File: src/rtl/acq_sequencer.sv
// Sequences one acquisition into a circular sample buffer: pre-trigger fill, arm, post-trigger fill, done.
// Build with AUTO_TRIG_EN defined to get the auto-trigger timeout; otherwise i_auto is ignored.
module acq_sequencer #(
    parameter int ADDR_W       = 10,
    parameter int AUTO_TIMEOUT = 1000000
) (
    input  logic              i_clk,
    input  logic              i_rst_n,
    input  logic              i_start,
    input  logic              i_stop,
    input  logic              i_auto,
    input  logic [ADDR_W-1:0] i_pretrig,
    input  logic              i_sample_valid,
    input  logic              i_trigger,
    output logic              o_busy,
    output logic              o_done,
    output logic              o_wr_en,
    output logic [ADDR_W-1:0] o_wr_addr,
    output logic [ADDR_W-1:0] o_trig_addr,
    output logic              o_auto_fired
);
    typedef enum logic [2:0] {
        S_IDLE    = 3'd0,
        S_PREFILL = 3'd1,
        S_ARMED   = 3'd2,
        S_POST    = 3'd3,
        S_DONE    = 3'd4
    } state_t;

    localparam logic [ADDR_W:0]   DEPTH_V = {1'b1, {ADDR_W{1'b0}}};
    localparam logic [ADDR_W:0]   P_ONE   = {{ADDR_W{1'b0}}, 1'b1};
    localparam logic [ADDR_W-1:0] A_ONE   = {{(ADDR_W-1){1'b0}}, 1'b1};

    state_t              r_state;
    logic                r_busy;
    logic                r_done;
    logic [ADDR_W-1:0]   r_wr_addr;
    logic [ADDR_W-1:0]   r_trig_addr;
    logic [ADDR_W-1:0]   r_pretrig;
    logic [ADDR_W-1:0]   r_pre_cnt;
    logic [ADDR_W:0]     r_post_cnt;
    logic [ADDR_W:0]     w_post_rem;
    logic                w_fire;
    logic                w_start;

    assign w_start = i_start & ~i_stop;
    // Post writes still owed after the trigger sample itself has been written.
    assign w_post_rem = DEPTH_V - {1'b0, r_pretrig} - P_ONE;

`ifdef AUTO_TRIG_EN
    localparam int TO_W = $clog2(AUTO_TIMEOUT + 1);

    logic [TO_W-1:0] r_to_cnt;
    logic            r_auto;
    logic            r_auto_pend;
    logic            r_auto_fired;

    assign w_fire       = i_sample_valid & (i_trigger | r_auto_pend);
    assign o_auto_fired = r_auto_fired;

    always_ff @(posedge i_clk or negedge i_rst_n) begin
        if (!i_rst_n) begin
            r_to_cnt     <= '0;
            r_auto       <= 1'b0;
            r_auto_pend  <= 1'b0;
            r_auto_fired <= 1'b0;
        end else if (r_state == S_IDLE) begin
            r_to_cnt    <= '0;
            r_auto_pend <= 1'b0;
            if (w_start) begin
                r_auto       <= i_auto;
                r_auto_fired <= 1'b0;
            end
        end else if (r_state == S_ARMED && !i_stop) begin
            if (w_fire) begin
                // A genuine trigger on the pending sample takes credit for the capture.
                r_auto_fired <= r_auto_pend & ~i_trigger;
                r_auto_pend  <= 1'b0;
                r_to_cnt     <= '0;
            end else if (r_auto && !r_auto_pend) begin
                if (r_to_cnt == TO_W'(AUTO_TIMEOUT - 1)) begin
                    r_auto_pend <= 1'b1;
                end else begin
                    r_to_cnt <= r_to_cnt + TO_W'(1);
                end
            end
        end
    end
`else
    logic w_unused_auto;

    assign w_unused_auto = i_auto;
    assign w_fire        = i_sample_valid & i_trigger;
    assign o_auto_fired  = 1'b0;
`endif

    assign o_wr_en = i_sample_valid &
                     ((r_state == S_PREFILL) | (r_state == S_ARMED) | (r_state == S_POST));

    always_ff @(posedge i_clk or negedge i_rst_n) begin
        if (!i_rst_n) begin
            r_state     <= S_IDLE;
            r_busy      <= 1'b0;
            r_done      <= 1'b0;
            r_wr_addr   <= '0;
            r_trig_addr <= '0;
            r_pretrig   <= '0;
            r_pre_cnt   <= '0;
            r_post_cnt  <= '0;
        end else begin
            case (r_state)
                S_IDLE: begin
                    if (w_start) begin
                        r_pretrig <= i_pretrig;
                        r_wr_addr <= '0;
                        r_pre_cnt <= '0;
                        r_busy    <= 1'b1;
                        r_state   <= (i_pretrig == '0) ? S_ARMED : S_PREFILL;
                    end
                end
                S_PREFILL: begin
                    if (i_stop) begin
                        r_busy  <= 1'b0;
                        r_state <= S_IDLE;
                    end else if (i_sample_valid) begin
                        r_wr_addr <= r_wr_addr + A_ONE;
                        r_pre_cnt <= r_pre_cnt + A_ONE;
                        if (r_pre_cnt + A_ONE == r_pretrig) begin
                            r_state <= S_ARMED;
                        end
                    end
                end
                S_ARMED: begin
                    if (i_stop) begin
                        r_busy  <= 1'b0;
                        r_state <= S_IDLE;
                    end else if (w_fire) begin
                        r_trig_addr <= r_wr_addr;
                        r_wr_addr   <= r_wr_addr + A_ONE;
                        r_post_cnt  <= w_post_rem;
                        if (w_post_rem == '0) begin
                            r_done  <= 1'b1;
                            r_state <= S_DONE;
                        end else begin
                            r_state <= S_POST;
                        end
                    end else if (i_sample_valid) begin
                        r_wr_addr <= r_wr_addr + A_ONE;
                    end
                end
                S_POST: begin
                    if (i_stop) begin
                        r_busy  <= 1'b0;
                        r_state <= S_IDLE;
                    end else if (i_sample_valid) begin
                        r_wr_addr <= r_wr_addr + A_ONE;
                        if (r_post_cnt == P_ONE) begin
                            r_done  <= 1'b1;
                            r_state <= S_DONE;
                        end else begin
                            r_post_cnt <= r_post_cnt - P_ONE;
                        end
                    end
                end
                S_DONE: begin
                    if (i_stop) begin
                        r_done  <= 1'b0;
                        r_busy  <= 1'b0;
                        r_state <= S_IDLE;
                    end
                end
                default: begin
                    r_busy  <= 1'b0;
                    r_done  <= 1'b0;
                    r_state <= S_IDLE;
                end
            endcase
        end
    end

    assign o_busy      = r_busy;
    assign o_done      = r_done;
    assign o_wr_addr   = r_wr_addr;
    assign o_trig_addr = r_trig_addr;

endmodule

File: config.mk
export PLATFORM = ihp-sg13g2
export DESIGN_NAME = acq_sequencer
export DESIGN_NICKNAME = d
export VERILOG_FILES = /design/src/rtl/acq_sequencer.sv
export SDC_FILE = /design/constraint.sdc
export NUM_CORES = 1
export LEC_CHECK = 0
export BUFFER_PORTS_ARGS = -buffer_cell sg13g2_buf_2
export CAP_MARGIN = 20
export CORE_ASPECT_RATIO = 1.1
export CORE_MARGIN = 20
export CORE_UTILIZATION = 50
export CTS_CLUSTER_DIAMETER = 100
export DETAILED_ROUTE_END_ITERATION = 10
export MAX_ROUTING_LAYER = Metal4
export PLACE_DENSITY = 0.73
export SYNTH_ARGS = -nofsm -noshare
export SYNTH_HDL_FRONTEND = slang
export SYNTH_SLANG_ARGS = --single-unit
export TNS_END_PERCENT = 10
File: constraint.sdc
create_clock -name i_clk -period 2 [get_ports i_clk]
set_clock_uncertainty 0.15 [all_clocks]
set_input_delay 0.4 -clock i_clk [delete_from_list [all_inputs] [get_ports i_clk]]
set_output_delay 0.4 -clock i_clk [all_outputs]
set_load 0.01 [all_outputs]
==> reports/results.env, run 1 <==
RESULT_OF_THE_RUN='complete, no violations'
FINAL-MAX-SLEW-VIOLATION-COUNT=0
FP-ROW-COUNT=29
HOLD_VIOL=0
STARTPOINT_TYPE='register'
MAX_CAP_VIOLATIONS=0
DRV_FANOUT=0
DR.PASS1.ITERS=4
CRITICAL_PATH_FANOUTS_MAX=8
ROUTE.DETAILED.VIAS_PER_INST=6.40
SYNTHTOLAYOUTAREAGROWTH_PCT=7.92
MAX_SLEW.WORST_PIN.SLEW_NS=0.320
ANTENNA_FOUND_INITIAL=0
DETAIL_ROUTE.DRC_VIOLATIONS=0
FINALPOWER_mW=3.46
MAXSLEWHEADROOM_PCT=87.2
CTSLONGESTPATHBUFFERS=2
SYNTHESIS.INSTANCES=358
SYNTH-SIMPLE-AREA-SHARE_PCT=21.6
POST_SYNTHESIS_XOR_XNOR_AREA_FRACTION_PCT=5.49
CLKSLEWWORSTSETUPHOLDPATHS_NS=0.05
METAL3WIRELENGTH_UM=4560
CRITICAL_PATH_ARRIVAL_NS=1.57
POST-ROUTE-MIN-PERIOD_NS=1.62
SYNTH_COMPOUND_GATE_AREA_SHARE_PCT=14.9
UNREPAIRED_SETUP_ENDPOINTS_AFTER_GLOBAL_ROUTING='no'
MAX-VDD-IR-DROP_V=0.00469
CLK-INSERTION-DELAY-LATE_NS=0.24
GLOBAL_ROUTE.OVERFLOW_TOTAL=0
AVGROUTEDWIREPERCELL_UM=24.1
GRT_UTIL_METAL2_PCT=15.7
FINAL_CELLS=417
TIMING.RR.START='r_post_cnt[0]'
CTS_TREE='done'
GRT_PASS1_VIAS=2631
CTS_MADE_BUFFERS=9
PLACED_CELLS=408
YS_SEQ_AREA_SHARE_PCT=47.2
FINISH.UTILIZATION_PCT=56.0
FRACTION_OF_METAL4_TRACKS_USED_BY_GLOBAL_ROUTING_PCT=0.0835
CLOCK-ROOT-BUFFER='buf_4'
ROUTED_WIRELENGTH_UM=10100
PWR_DENSITY_nW_PER_UM2=551
DETAIL_ROUTE.ITER0.VIOLATIONS=160
SYNTH-WARNING-COUNT=1
DPL.HPWL_UM=7970
METAL3_TRACK_UTILIZATION_FROM_GLOBAL_ROUTING_PCT=10.0
FMAX_MHz=616
SYNTH_MUX_AREA_SHARE_PCT=4.99
TOP_LEVEL_PORTS=41
SYNTH.FF_LATCH_COUNT=56
SETUP_VIOL_COUNT_FINAL=0
NWELLTAPS=0
GRT_BUSIEST_LAYER='Metal2'
DIE-HEIGHT_UM=153
TIMING_WORST_SETUP_PATH_TYPE='reg -> reg'
HOLD_BUF_CTS=0
DRIVE_GT1_SHARE_PCT=13.7
POST-CTS-SETUP-BUFFERS=0
MIN_DELAY_PATH_DEPTH=2
WL_METAL2_UM=5200
YS_DOMINANT_REG_CELL='dfrbpq_1'
SYN_AREA_PER_CELL_UM2=16.2
PLACE.GP.CONGESTION=0.642
INITIAL_CORE_UTIL_PCT=51.9
RRSETUPSLACK_NS=0.38
DESIGN.CORE.AREA_UM2=11200
SINK_COUNT_OF_THE_CLOCK_TREE=56
CRITPATHCAPTURETYPE='register'
SYNTH_COMB_AREA_LEADER='simple AND/OR/NAND/NOR gates'
WORST-ENDPOINT-REQUIRED_NS=1.95
WORST_R2R_ENDPOINT='r_post_cnt[4]'
HOLD_PATH.CLASS='reg -> reg'
FLOORPLAN.DIE_AREA_UM2=21900
AREA_OF_THE_MAPPED_NETLIST_UM2=5820
WORSTSETUPENDPOINT='r_post_cnt[4]'
INSERTEDDIODECOUNT=0
DIE-WIDTH_UM=143
METAL4WIRELENGTH_UM=306
TOTALNEGATIVESETUPSLACK_NS=0
NET_COUNT_OF_THE_FINISHED_LAYOUT=436
P_LEAK_nW=335
CRITICAL_PATH.STARTPOINT='r_post_cnt[0]'
CTS_RESIZED=0
PORT-BUFFER-COUNT=38
LARGEST_NET_DEGREE_AT_THE_START_OF_GLOBAL_ROUTING=9
GROUTE.USAGE.OVERALL_PCT=8.73
POSTSYNTHNETCOUNT=375
REG2REGPATHDEPTH=7
FIRST_PASS_GRT_WIRE_LENGTH_UM=15900
FINAL_COMMON_CELL='dfrbpq_1'
FINAL_CELL_MIX='dfrbpq_1 (56), o21ai_1 (49), buf_2 (38), nor2_1 (36)'
HTREE_LEVELS=3
PERIOD_SHARE_PCT=81.1
YS_TYPES=38
VIA_COUNT=2670
DRT.ANTENNA.VIOLATING_NETS=0
-- per-stage QoR --
step / worst slack [ns] / cell area (um2) / hold slack, ns
floorplan: 0.496 / 5820 / 0.120
global placement: 0.396 / 6150 / 0.132
detailed placement: 0.362 / 6150 / 0.140
global route: 0.269 / 6280 / 0.154
finish: 0.378 / 6280 / 0.151
CTS: 0.378 / 6280 / 0.153
-- routing by layer --
metal / share of wire [%] / up-vias
Metal1: - / 1412
Metal2: 52 / 1203
Metal3: 45 / 55
Metal4: 3.0 / 0
Metal5: 0 / -
-- worst max-delay path, stage by stage, from the launching register on --
cell and delay, ns:
dfrbpq_1 0.27, inv_1 0.08, nor4_1 0.26, a21o_1 0.21, or2_1 0.19, buf_1 0.19
o21ai_1 0.10, o21ai_1 0.05
-- worst min-delay path by stage --
stage	startpoint	endpoint	slack, ns
after detailed placement	o_done	o_done	0.14
after CTS	o_done	o_done	0.15
final	o_done	o_done	0.15
after floorplan	r_post_cnt[5]	r_post_cnt[5]	0.12
after global routing	i_pretrig[4]	r_pretrig[4]	0.15
after global placement	o_done	o_done	0.13
-- synth_stat cells (2+ instances only) --
| cell | count | area (um2) |
|---|---|---|
| dfrbpq_1 | 56 | 2740 |
| or2_1 | 5 | 45.4 |
| nor3_1 | 6 | 54.4 |
| nor2b_1 | 2 | 18.1 |
| and4_1 | 5 | 72.6 |
| nor2b_2 | 2 | 25.4 |
| nor2_1 | 36 | 261 |
| nand4_1 | 7 | 76.2 |
| a21o_1 | 5 | 63.5 |
| nor4_2 | 2 | 43.5 |
| xnor2_1 | 12 | 174 |
| inv_1 | 20 | 109 |
| or4_1 | 2 | 29.0 |
| nand2b_1 | 9 | 81.6 |
| a22oi_1 | 8 | 86.8 |
| a21oi_1 | 22 | 200 |
| o21ai_1 | 49 | 445 |
| and3_1 | 2 | 25.4 |
| nor4_1 | 4 | 43.5 |
| a221oi_1 | 5 | 72.6 |
| buf_8 | 3 | 70.8 |
| buf_1 | 8 | 58.1 |
| buf_2 | 4 | 36.3 |
| and2_1 | 6 | 54.4 |
| or3_1 | 2 | 25.4 |
| nand2_1 | 29 | 210 |
| nand3_1 | 11 | 99.8 |
| mux2_1 | 16 | 290 |
| nor2_2 | 2 | 21.8 |
| xor2_1 | 10 | 145 |
-- sequential cells by signal (all words and copies together) (netlist names) --
signal	flops
o_busy	1
r_state	3
o_wr_addr	10
o_trig_addr	10
r_pre_cnt	10
r_pretrig	10
r_post_cnt	11
o_done	1
-- layout make-up --
cell class / count / area (um2)
clock buffer: 9 / 131
fill: 619 / 4930
inverter: 20 / 109
multi-input combinational: 264 / 2730
sequential: 56 / 2740
tie: 1 / 7.26
timing repair buffer: 67 / 555
-- power breakdown --
part	switching, mW	total (mW)	internal (mW)
registers	0.209	2.15	1.94
clock network	0.226	0.392	0.166
logic	0.519	0.917	0.398
total	0.954	3.46	2.51
-- cells by family after synthesis --
logic type,Yosys count
other cells,1
xor+xnor,22
simple gates,137
compound gates,89
buf+inv,37
mux,16
flops,56
Power figures use the tool's default switching activity.
==> run 2: changes to the inputs <==
ABC_AREA = 1   (was unset)
PLACE_DENSITY = 0.74   (was 0.73)
clock period = 1.6 ns   (was 2 ns; I/O delays follow)
==> run 2 against run 1 <==
Compared with the run above:
- critical path depth up 8
- sequential share of layout area shrank 0.40 points
- the flow now finishes with violations (setup timing)
- global-route usage increased by 0.74 points
==> reports/results.env, run 2 <==
DRIVE_GT1_SHARE_PCT=19.2  # +5.5 points
FINAL-MAX-SLEW-VIOLATION-COUNT=0  # unchanged
AVGROUTEDWIREPERCELL_UM=21.0  # -13%
PWR-SHARE-CLK_PCT=10.8  # -0.5 points
HTREE_LEVELS=3  # unchanged
DIE-WIDTH_UM=139  # -2.6%
METAL4WIRELENGTH_UM=257  # -16%
FLIP_FLOP_COUNT_OF_THE_LARGEST_REGISTER_AFTER_LAYOUT=11  # unchanged
INTERNAL-POWER_mW=3.24  # +29%
FINAL_CELL_MIX='inv_1 (59), nand2_1 (59), dfrbpq_1 (53), buf_1 (45), buf_2 (44)'
SYNTHESIS.INSTANCES=379  # +5.9%
AREA_OF_THE_MAPPED_NETLIST_UM2=5410  # -7.0%
LARGEST_NET_DEGREE_AT_THE_START_OF_GLOBAL_ROUTING=9  # unchanged
FLOORPLAN.DIE_AREA_UM2=20700  # -5.1%
DRV_FANOUT=0  # unchanged
DRT.ANTENNA.VIOLATING_NETS=0  # unchanged
DESIGN.CORE.AREA_UM2=10500  # -6.6%
SYNTH.TOP_CELLS.BY_COUNT='nand2_1 (67), inv_1 (59), dfrbpq_1 (56), nor2_1 (46), o21ai_1 (40)'
WORST_HOLD_SLACK_NS=0.123  # -0.0276 ns
INITIAL_CORE_UTIL_PCT=51.7  # -0.22 points
SYNTH.FF_LATCH_COUNT=56  # unchanged
WL_METAL2_UM=5390  # +3.8%
INSERTEDDIODECOUNT=0  # unchanged
UNREPAIRED_SETUP_ENDPOINTS_AFTER_GLOBAL_ROUTING='yes'
MAXSLEWHEADROOM_PCT=87.9  # +0.72 points
MIN_DELAY_PATH_DEPTH=3  # +1
TOTALNEGATIVESETUPSLACK_NS=-0.0758  # -0.0758 ns
GROUTE.USAGE.OVERALL_PCT=9.46  # +0.74 points
SYNTHMOSTINSTANTIATEDCELL='nand2_1'
METAL3WIRELENGTH_UM=4340  # -4.8%
CRITPATHCAPTURETYPE='register'
COMBPWRFRAC_PCT=27.4  # +0.9 points
WORST-ENDPOINT-REQUIRED_NS=1.57  # -0.38 ns
DR.PASS1.ITERS=4  # unchanged
CRITICAL_PATH_ARRIVAL_NS=1.60  # +0.03 ns
DETAIL_ROUTE.DRC_VIOLATIONS=0  # unchanged
STARTPOINT_TYPE='register'
CLOCK-ROOT-BUFFER='buf_4'
PWR_DENSITY_nW_PER_UM2=703  # +27%
CRITICAL_PATH_FANOUTS_MAX=4  # -4
RESULT_OF_THE_RUN='finished, violations left'
SEQ_POWER_SHARE_PCT=61.8  # -0.4 points
DETAIL_ROUTE.ITER0.VIOLATIONS=196  # +23%
CLK-INSERTION-DELAY-LATE_NS=0.23  # about the same
SYNTH_TOP_AREA_SHARE_PCT=50.7  # +3.6 points
DPL.HPWL_UM=7890  # -1.0%
GRT_PASS1_VIAS=2666  # +1.3%
CTSLONGESTPATHBUFFERS=2  # unchanged
VIOLATIONS='setup timing'
YS_TYPES=28  # -26%
SETUP_VIOL_COUNT_FINAL=3  # +3
LAYOUT_SETUP_WS_NS=-0.0346  # -0.413 ns
POST-ROUTE-MIN-PERIOD_NS=1.63  # +0.0125 ns
PLACE.GP.CONGESTION=0.660  # +2.8%
PORT-BUFFER-COUNT=38  # unchanged
P_SW_mW=1.22  # +28%
CTS_MADE_BUFFERS=9  # unchanged
FP-ROW-COUNT=28  # -3.4%
SYNTH.AREA.TOP_CELLS='dfrbpq_1 (51%), nand2_1 (9.0%), o21ai_1 (6.7%)'
MAX-VDD-IR-DROP_V=0.0120  # +160%
NET_COUNT_OF_THE_FINISHED_LAYOUT=494  # +13%
SWITCHING_SHARE_PCT=27.3  # -0.27 points
YS_DOMINANT_REG_CELL='dfrbpq_1'
SYNTHTOLAYOUTAREAGROWTH_PCT=17.4
SYNTH.LARGEST_AREA_CELL='dfrbpq_1'
LARGEST_REGISTER='r_post_cnt'
MAX_CAP_VIOLATIONS=0  # unchanged
FMAX_MHz=612  # -0.77%
P_LEAK_nW=282  # -16%
ROUTED_WIRELENGTH_UM=9990  # -0.69%
DPL_WORST_SLACK_NS=-0.0299  # -0.392 ns
YS_SEQ_AREA_SHARE_PCT=50.7  # +3.6 points
DIE-HEIGHT_UM=149  # -2.6%
PERIOD_SHARE_PCT=102  # +21 points
SYN_AREA_PER_CELL_UM2=14.3  # -12%
ANTENNA_FOUND_INITIAL=0  # unchanged
SYNTH-WARNING-COUNT=1  # unchanged
REG2REGPATHDEPTH=15  # +8
POSTSYNTHNETCOUNT=396  # +5.6%
NWELLTAPS=0  # unchanged
FIRST_PASS_GRT_WIRE_LENGTH_UM=16000  # +0.27%
HOLD_PATH.CLASS='in -> reg'
GLOBAL_ROUTE.OVERFLOW_TOTAL=0  # unchanged
TIMING_WORST_SETUP_PATH_TYPE='reg -> reg'
HOLD_BUF_CTS=0  # unchanged
MAX_SLEW.WORST_PIN.SLEW_NS=0.302  # -0.0180 ns
SINK_COUNT_OF_THE_CLOCK_TREE=56  # unchanged
TOP_LEVEL_PORTS=41  # unchanged
ROUTE.DETAILED.VIAS_PER_INST=5.63  # -12%
CLKSLEWWORSTSETUPHOLDPATHS_NS=0.05  # about the same
HOLD_VIOL=0  # unchanged
CTS_TREE='done'
VIA_COUNT=2674  # +0.15%
## run 2: cell types whose count changed after synthesis, sizes merged, moves of 8 or more
cell | before | now
nor2 | 38 | 50
mux2 | 16 | 3
buf | 17 | 7
nor3 | 7 | 18
o21ai | 49 | 40
inv | 20 | 61
nand2 | 30 | 74
xor2 | 10 | 2
## run 2: repair_timing
item | in CTS | in global routing
setup buffers | 6 | 6
pin swaps | 1 | 11
setup endpoints to repair | 3 | 8
gates resized for setup | 1 | 22
## run 2: per-layer routing
layer | share of wire [%] | GRT usage (%)
Metal5 | 0 | -
Metal4 | 2.6 | 0
Metal2 | 54 | 17.6
Metal3 | 43 | 10.4
## run 2: power groups by stage
stage / logic [mW] / registers [mW] / clock network, mW
final: 1.22 / 2.75 / 0.483
after floorplan: 0.758 / 2.73 / 0
after global routing: 1.38 / 2.79 / 0.546
after CTS: 1.19 / 2.74 / 0.504
after detailed placement: 1.19 / 2.76 / 0
after global placement: 1.14 / 2.76 / 0
## run 2: area by class of cell
type	count	area, um2
inverters	61	339
flip-flops and latches	56	2750
repair buffers	94	816
tie cells	1	7.26
clock buffers	9	131
multi-input cells	254	2310
fillers	584	4120
## run 2: kinds of logic (layout without fill, tap and decap cells)
family | after synthesis | after routing | synth area share [%]
and+or+nand+nor | 176 | 176 | 26.9
buffers and inverters | 68 | 164 | 7.51
AOI/OAI and AO/OA | 66 | 66 | 11.3
DFF | 56 | 56 | 50.7
xor gates and xnor gates | 9 | 9 | 2.42
muxes | 3 | 3 | 1.01
other | 1 | 1 | 0.134
## run 2: critical path, stage by stage (launching register included)
cell and delay [ns]:
dfrbpq_2 0.21, nand2_2 0.06, nor3_2 0.11, nand3_1 0.13, buf_1 0.11, buf_2 0.08, xnor2_1 0.11, xnor2_1 0.13
nor2_2 0.06, nand2_2 0.05, nor2b_2 0.06, nand2_2 0.05, nand2_2 0.05, nand2_2 0.07, nand2_2 0.05, nand2_2 0.05
## run 2: final timing paths
check | start | endpoint | slack (ns)
max in group asynchronous | i_rst_n | r_pretrig[5] | 0.74
hold reg to reg | o_trig_addr[3] | o_trig_addr[3] | 0.16
min in group asynchronous | i_rst_n | o_wr_addr[1] | 0.19
hold / removal | i_pretrig[4] | r_pretrig[4] | 0.12
setup / recovery | r_pre_cnt[0] | r_state[1] | -0.03
setup reg to reg | r_pre_cnt[0] | r_state[1] | -0.03
## run 2: through the flow
stage	total power [mW]	instances	util [%]	area, um2
2_1_floorplan	3.49	379	-	5410
3_3_place_gp	3.90	455	57.8	6050
3_5_place_dp	3.95	455	57.8	6050
4_1_cts	4.44	470	59.5	6230
5_1_grt	4.71	475	60.7	6350
6_report	4.46	475	60.7	6350
==> run 3: changes to the inputs <==
PLACE_DENSITY = 0.73   (was 0.74)
==> run 3 against run 2 <==
Compared with the run above:
- the run now ends clean
- final cell count shrank 1.3%
- clock power increased by 2%
- sequential share of layout area rose by 0.55 points
- first-iteration DRC count decreased by 39%
- worst hold slack better by 0.0048 ns
- critical path depth fell by 2
- sequential cell count unchanged
- critical endpoint is now r_state[2]
- largest cell class unchanged
==> reports/results.env, run 3 (same netlist as run 2, synthesis figures left out) <==
DETAIL_ROUTE.DRC_VIOLATIONS=0  # unchanged
FLOORPLAN.DIE_AREA_UM2=20700  # unchanged
TOP_LEVEL_PORTS=41  # unchanged
FMAX_MHz=628  # +2.6%
NET_COUNT_OF_THE_FINISHED_LAYOUT=488  # -1.2%
SEQCELLAREA_UM2=2750  # +0.13%
WORST_PATH_MOST_REPEATED_CELL='nand2_2'
POST-ROUTE-MIN-PERIOD_NS=1.59  # -0.0419 ns
PORT-BUFFER-COUNT=38  # unchanged
PWR_DENSITY_nW_PER_UM2=709  # +0.98%
P_SW_mW=1.22  # +0.11%
FINAL_COMMON_CELL='nand2_1'
GROUTE.USAGE.OVERALL_PCT=9.39  # -0.069 points
ANTENNA_FOUND_INITIAL=0  # unchanged
FINAL_CELLS=469  # -1.3%
GLOBAL_ROUTE.OVERFLOW_TOTAL=0  # unchanged
RESULT_OF_THE_RUN='complete, no violations'
DRIVE_GT1_SHARE_PCT=17.5  # -1.7 points
FP-ROW-COUNT=28  # unchanged
DRT.ANTENNA.VIOLATING_NETS=0  # unchanged
GRT_PASS1_VIAS=2720  # +2.0%
PLACE.GP.CONGESTION=0.655  # -0.74%
DESIGN.CORE.AREA_UM2=10500  # unchanged
MAX_SLEW.WORST_PIN.SLEW_NS=0.316  # +0.0137 ns
CLK-INSERTION-DELAY-LATE_NS=0.24  # about the same
DR.PASS1.ITERS=4  # unchanged
FINAL-MAX-SLEW-VIOLATION-COUNT=0  # unchanged
TIMING_WORST_SETUP_PATH_TYPE='reg -> reg'
LAYOUT_SETUP_WS_NS=0.00731  # +0.0419 ns
DIE-HEIGHT_UM=149  # unchanged
DPL.HPWL_UM=7720  # -2.2%
AVGROUTEDWIREPERCELL_UM=20.8  # -1.3%
PERIOD_SHARE_PCT=99.5  # -2.6 points
WORST_HOLD_PATH_EP='r_pretrig[2]'
CRITICAL_PATH.STARTPOINT='r_pre_cnt[1]'
VIA_COUNT=2673  # -0.037%
CRITICAL_PATH_FANOUTS_MAX=4  # unchanged
COMBPWRFRAC_PCT=27.0  # -0.4 points
PLACED_CELLS=450  # -1.1%
MAX_CAP_VIOLATIONS=0  # unchanged
METAL4WIRELENGTH_UM=281  # +9.3%
MAX-VDD-IR-DROP_V=0.00665  # -45%
CRIT_PATH_CELL_TRACE='nand2_2, nor3_2, nand3_1, nor2_2, buf_1, xnor2_1, xnor2_1, nand2_2, nor2b_2, nand2_2, nand2_2, nand3_1, nand2_1'
SWITCHING_SHARE_PCT=27.4  # +0.070 points
REG2REGPATHDEPTH=13  # -2
CLOCK-ROOT-BUFFER='buf_4'
HOLD_VIOL=0  # unchanged
CTS_TREE='done'
LARGEST_REGISTER='r_post_cnt'
DETAIL_ROUTE.ITER0.VIOLATIONS=120  # -39%
LARGEST_NET_DEGREE_AT_THE_START_OF_GLOBAL_ROUTING=9  # unchanged
HOLD_BUF_CTS=0  # unchanged
RRSETUPSLACK_NS=0.007  # +0.04 ns
STARTPOINT_TYPE='register'
LAYOUT.FILLER_CELLS=579  # -0.86%
WORST_HOLD_SLACK_NS=0.128  # +0.00483 ns
MAXSLEWHEADROOM_PCT=87.4  # -0.55 points
INTERNAL-POWER_mW=3.24  # -0.25%
ROUTE.DETAILED.VIAS_PER_INST=5.70  # +1.2%
WL_METAL2_UM=5180  # -4.0%
FLIP_FLOP_COUNT_OF_THE_LARGEST_REGISTER_AFTER_LAYOUT=11  # unchanged
SYNTHTOLAYOUTAREAGROWTH_PCT=16.1
HOLD_PATH_STARTPOINT='i_pretrig[2]'
DPL_WORST_SLACK_NS=-0.0353  # -0.00547 ns
FIRST_PASS_GRT_WIRE_LENGTH_UM=15800  # -0.90%
WORST-ENDPOINT-REQUIRED_NS=1.57  # about the same
CRIT_SLOWEST_CELL='dfrbpq_2'
SINK_COUNT_OF_THE_CLOCK_TREE=56  # unchanged
SETUP_VIOL_COUNT_FINAL=0  # -3
CPPEAKSTAGEDELAY_NS=0.21  # about the same
CP_TOP_FAMILY='simple AND/OR/NAND/NOR gates'
PWR-SHARE-CLK_PCT=11.0  # +0.2 points
CTSLONGESTPATHBUFFERS=2  # unchanged
CRITICAL_PATH_BUFFERS_AND_INVERTERS=1  # -1
TIMING.RR.START='r_pre_cnt[1]'
FINAL_CELL_MIX='nand2_1 (64), inv_1 (59), dfrbpq_1 (51), buf_1 (45), nor2_1 (41)'
FINALPOWER_mW=4.45  # -0.15%
INITIAL_CORE_UTIL_PCT=51.7  # unchanged
INSERTEDDIODECOUNT=0  # unchanged
CLKSLEWWORSTSETUPHOLDPATHS_NS=0.05  # about the same
DRV_FANOUT=0  # unchanged
ROUTED_WIRELENGTH_UM=9740  # -2.6%
CRITICAL_PATH_ARRIVAL_NS=1.56  # -0.04 ns
CTS_MADE_BUFFERS=9  # unchanged
MIN_DELAY_PATH_DEPTH=3  # unchanged
SEQ_POWER_SHARE_PCT=61.9  # about the same
CRITPATHCAPTURETYPE='register'
P_LEAK_nW=290  # +2.8%
DIE-WIDTH_UM=139  # unchanged
WORST_R2R_ENDPOINT='r_state[2]'
HOLD_PATH.CLASS='in -> reg'
HTREE_LEVELS=3  # unchanged
MULTI_INPUT_AREA_UM2=2290  # -0.79%
UNREPAIRED_SETUP_ENDPOINTS_AFTER_GLOBAL_ROUTING='yes'
METAL3WIRELENGTH_UM=4280  # -1.5%
NWELLTAPS=0  # unchanged
-- run 3: layout make-up --
cell class,count,area share [%]
Tie cell,1,0.116
Sequential cell,56,43.8
Timing Repair Buffer,88,12.1
Multi-Input combinational cell,254,36.4
Clock buffer,9,2.08
Inverter,61,5.40
-- run 3: metal layers --
metal / GRT usage (%) / share of wire, % / up-vias
Metal1: - / - / 1443
Metal2: 17.2 / 53 / 1178
Metal3: 10.6 / 44 / 52
Metal4: 0 / 2.9 / 0
Metal5: - / 0 / -
-- run 3: power by group through the flow --
stage	Combinational [mW]	Clock, mW	Sequential, mW
floorplan	0.758	0	2.73
detailed placement	1.19	0	2.76
global route	1.37	0.560	2.79
global placement	1.15	0	2.76
finish	1.20	0.491	2.76
CTS	1.20	0.512	2.75
-- run 3: how the worst max path moves through the flow --
stage | end | slack, ns | depth (start not counted)
floorplan | r_state[0] | 0.1 | 13
global placement | o_wr_addr[9] | 0.007 | 16
detailed placement | o_wr_addr[9] | -0.04 | 16
CTS | r_state[2] | 0.006 | 13
global route | r_state[2] | -0.14 | 11
finish | r_state[2] | 0.007 | 13
-- run 3: timing repair --
action	CTS	global route
gates resized for setup	4	12
setup endpoints to repair	3	10
setup buffers	8	2
pin swaps	3	10
hold endpoints to repair	0	0
-- run 3: worst register-to-register path: stages (launching register included) --
cell and delay [ns]:
dfrbpq_2 0.21, nand2_2 0.08, nor3_2 0.09, nand3_1 0.13, nor2_2 0.10, buf_1 0.10
xnor2_1 0.11, xnor2_1 0.13, nand2_2 0.07, nor2b_2 0.06, nand2_2 0.05, nand2_2 0.05
nand3_1 0.09, nand2_1 0.06
-- run 3: per-stage QoR --
step / utilization (%) / cell area (um2) / setup TNS [ns]
after floorplan: - / 5410 / 0
after global placement: 57.5 / 6010 / 0
after detailed placement: 57.5 / 6010 / -0.0517
after CTS: 59.5 / 6220 / 0
after global routing: 60.0 / 6280 / -0.442
final: 60.0 / 6280 / 0
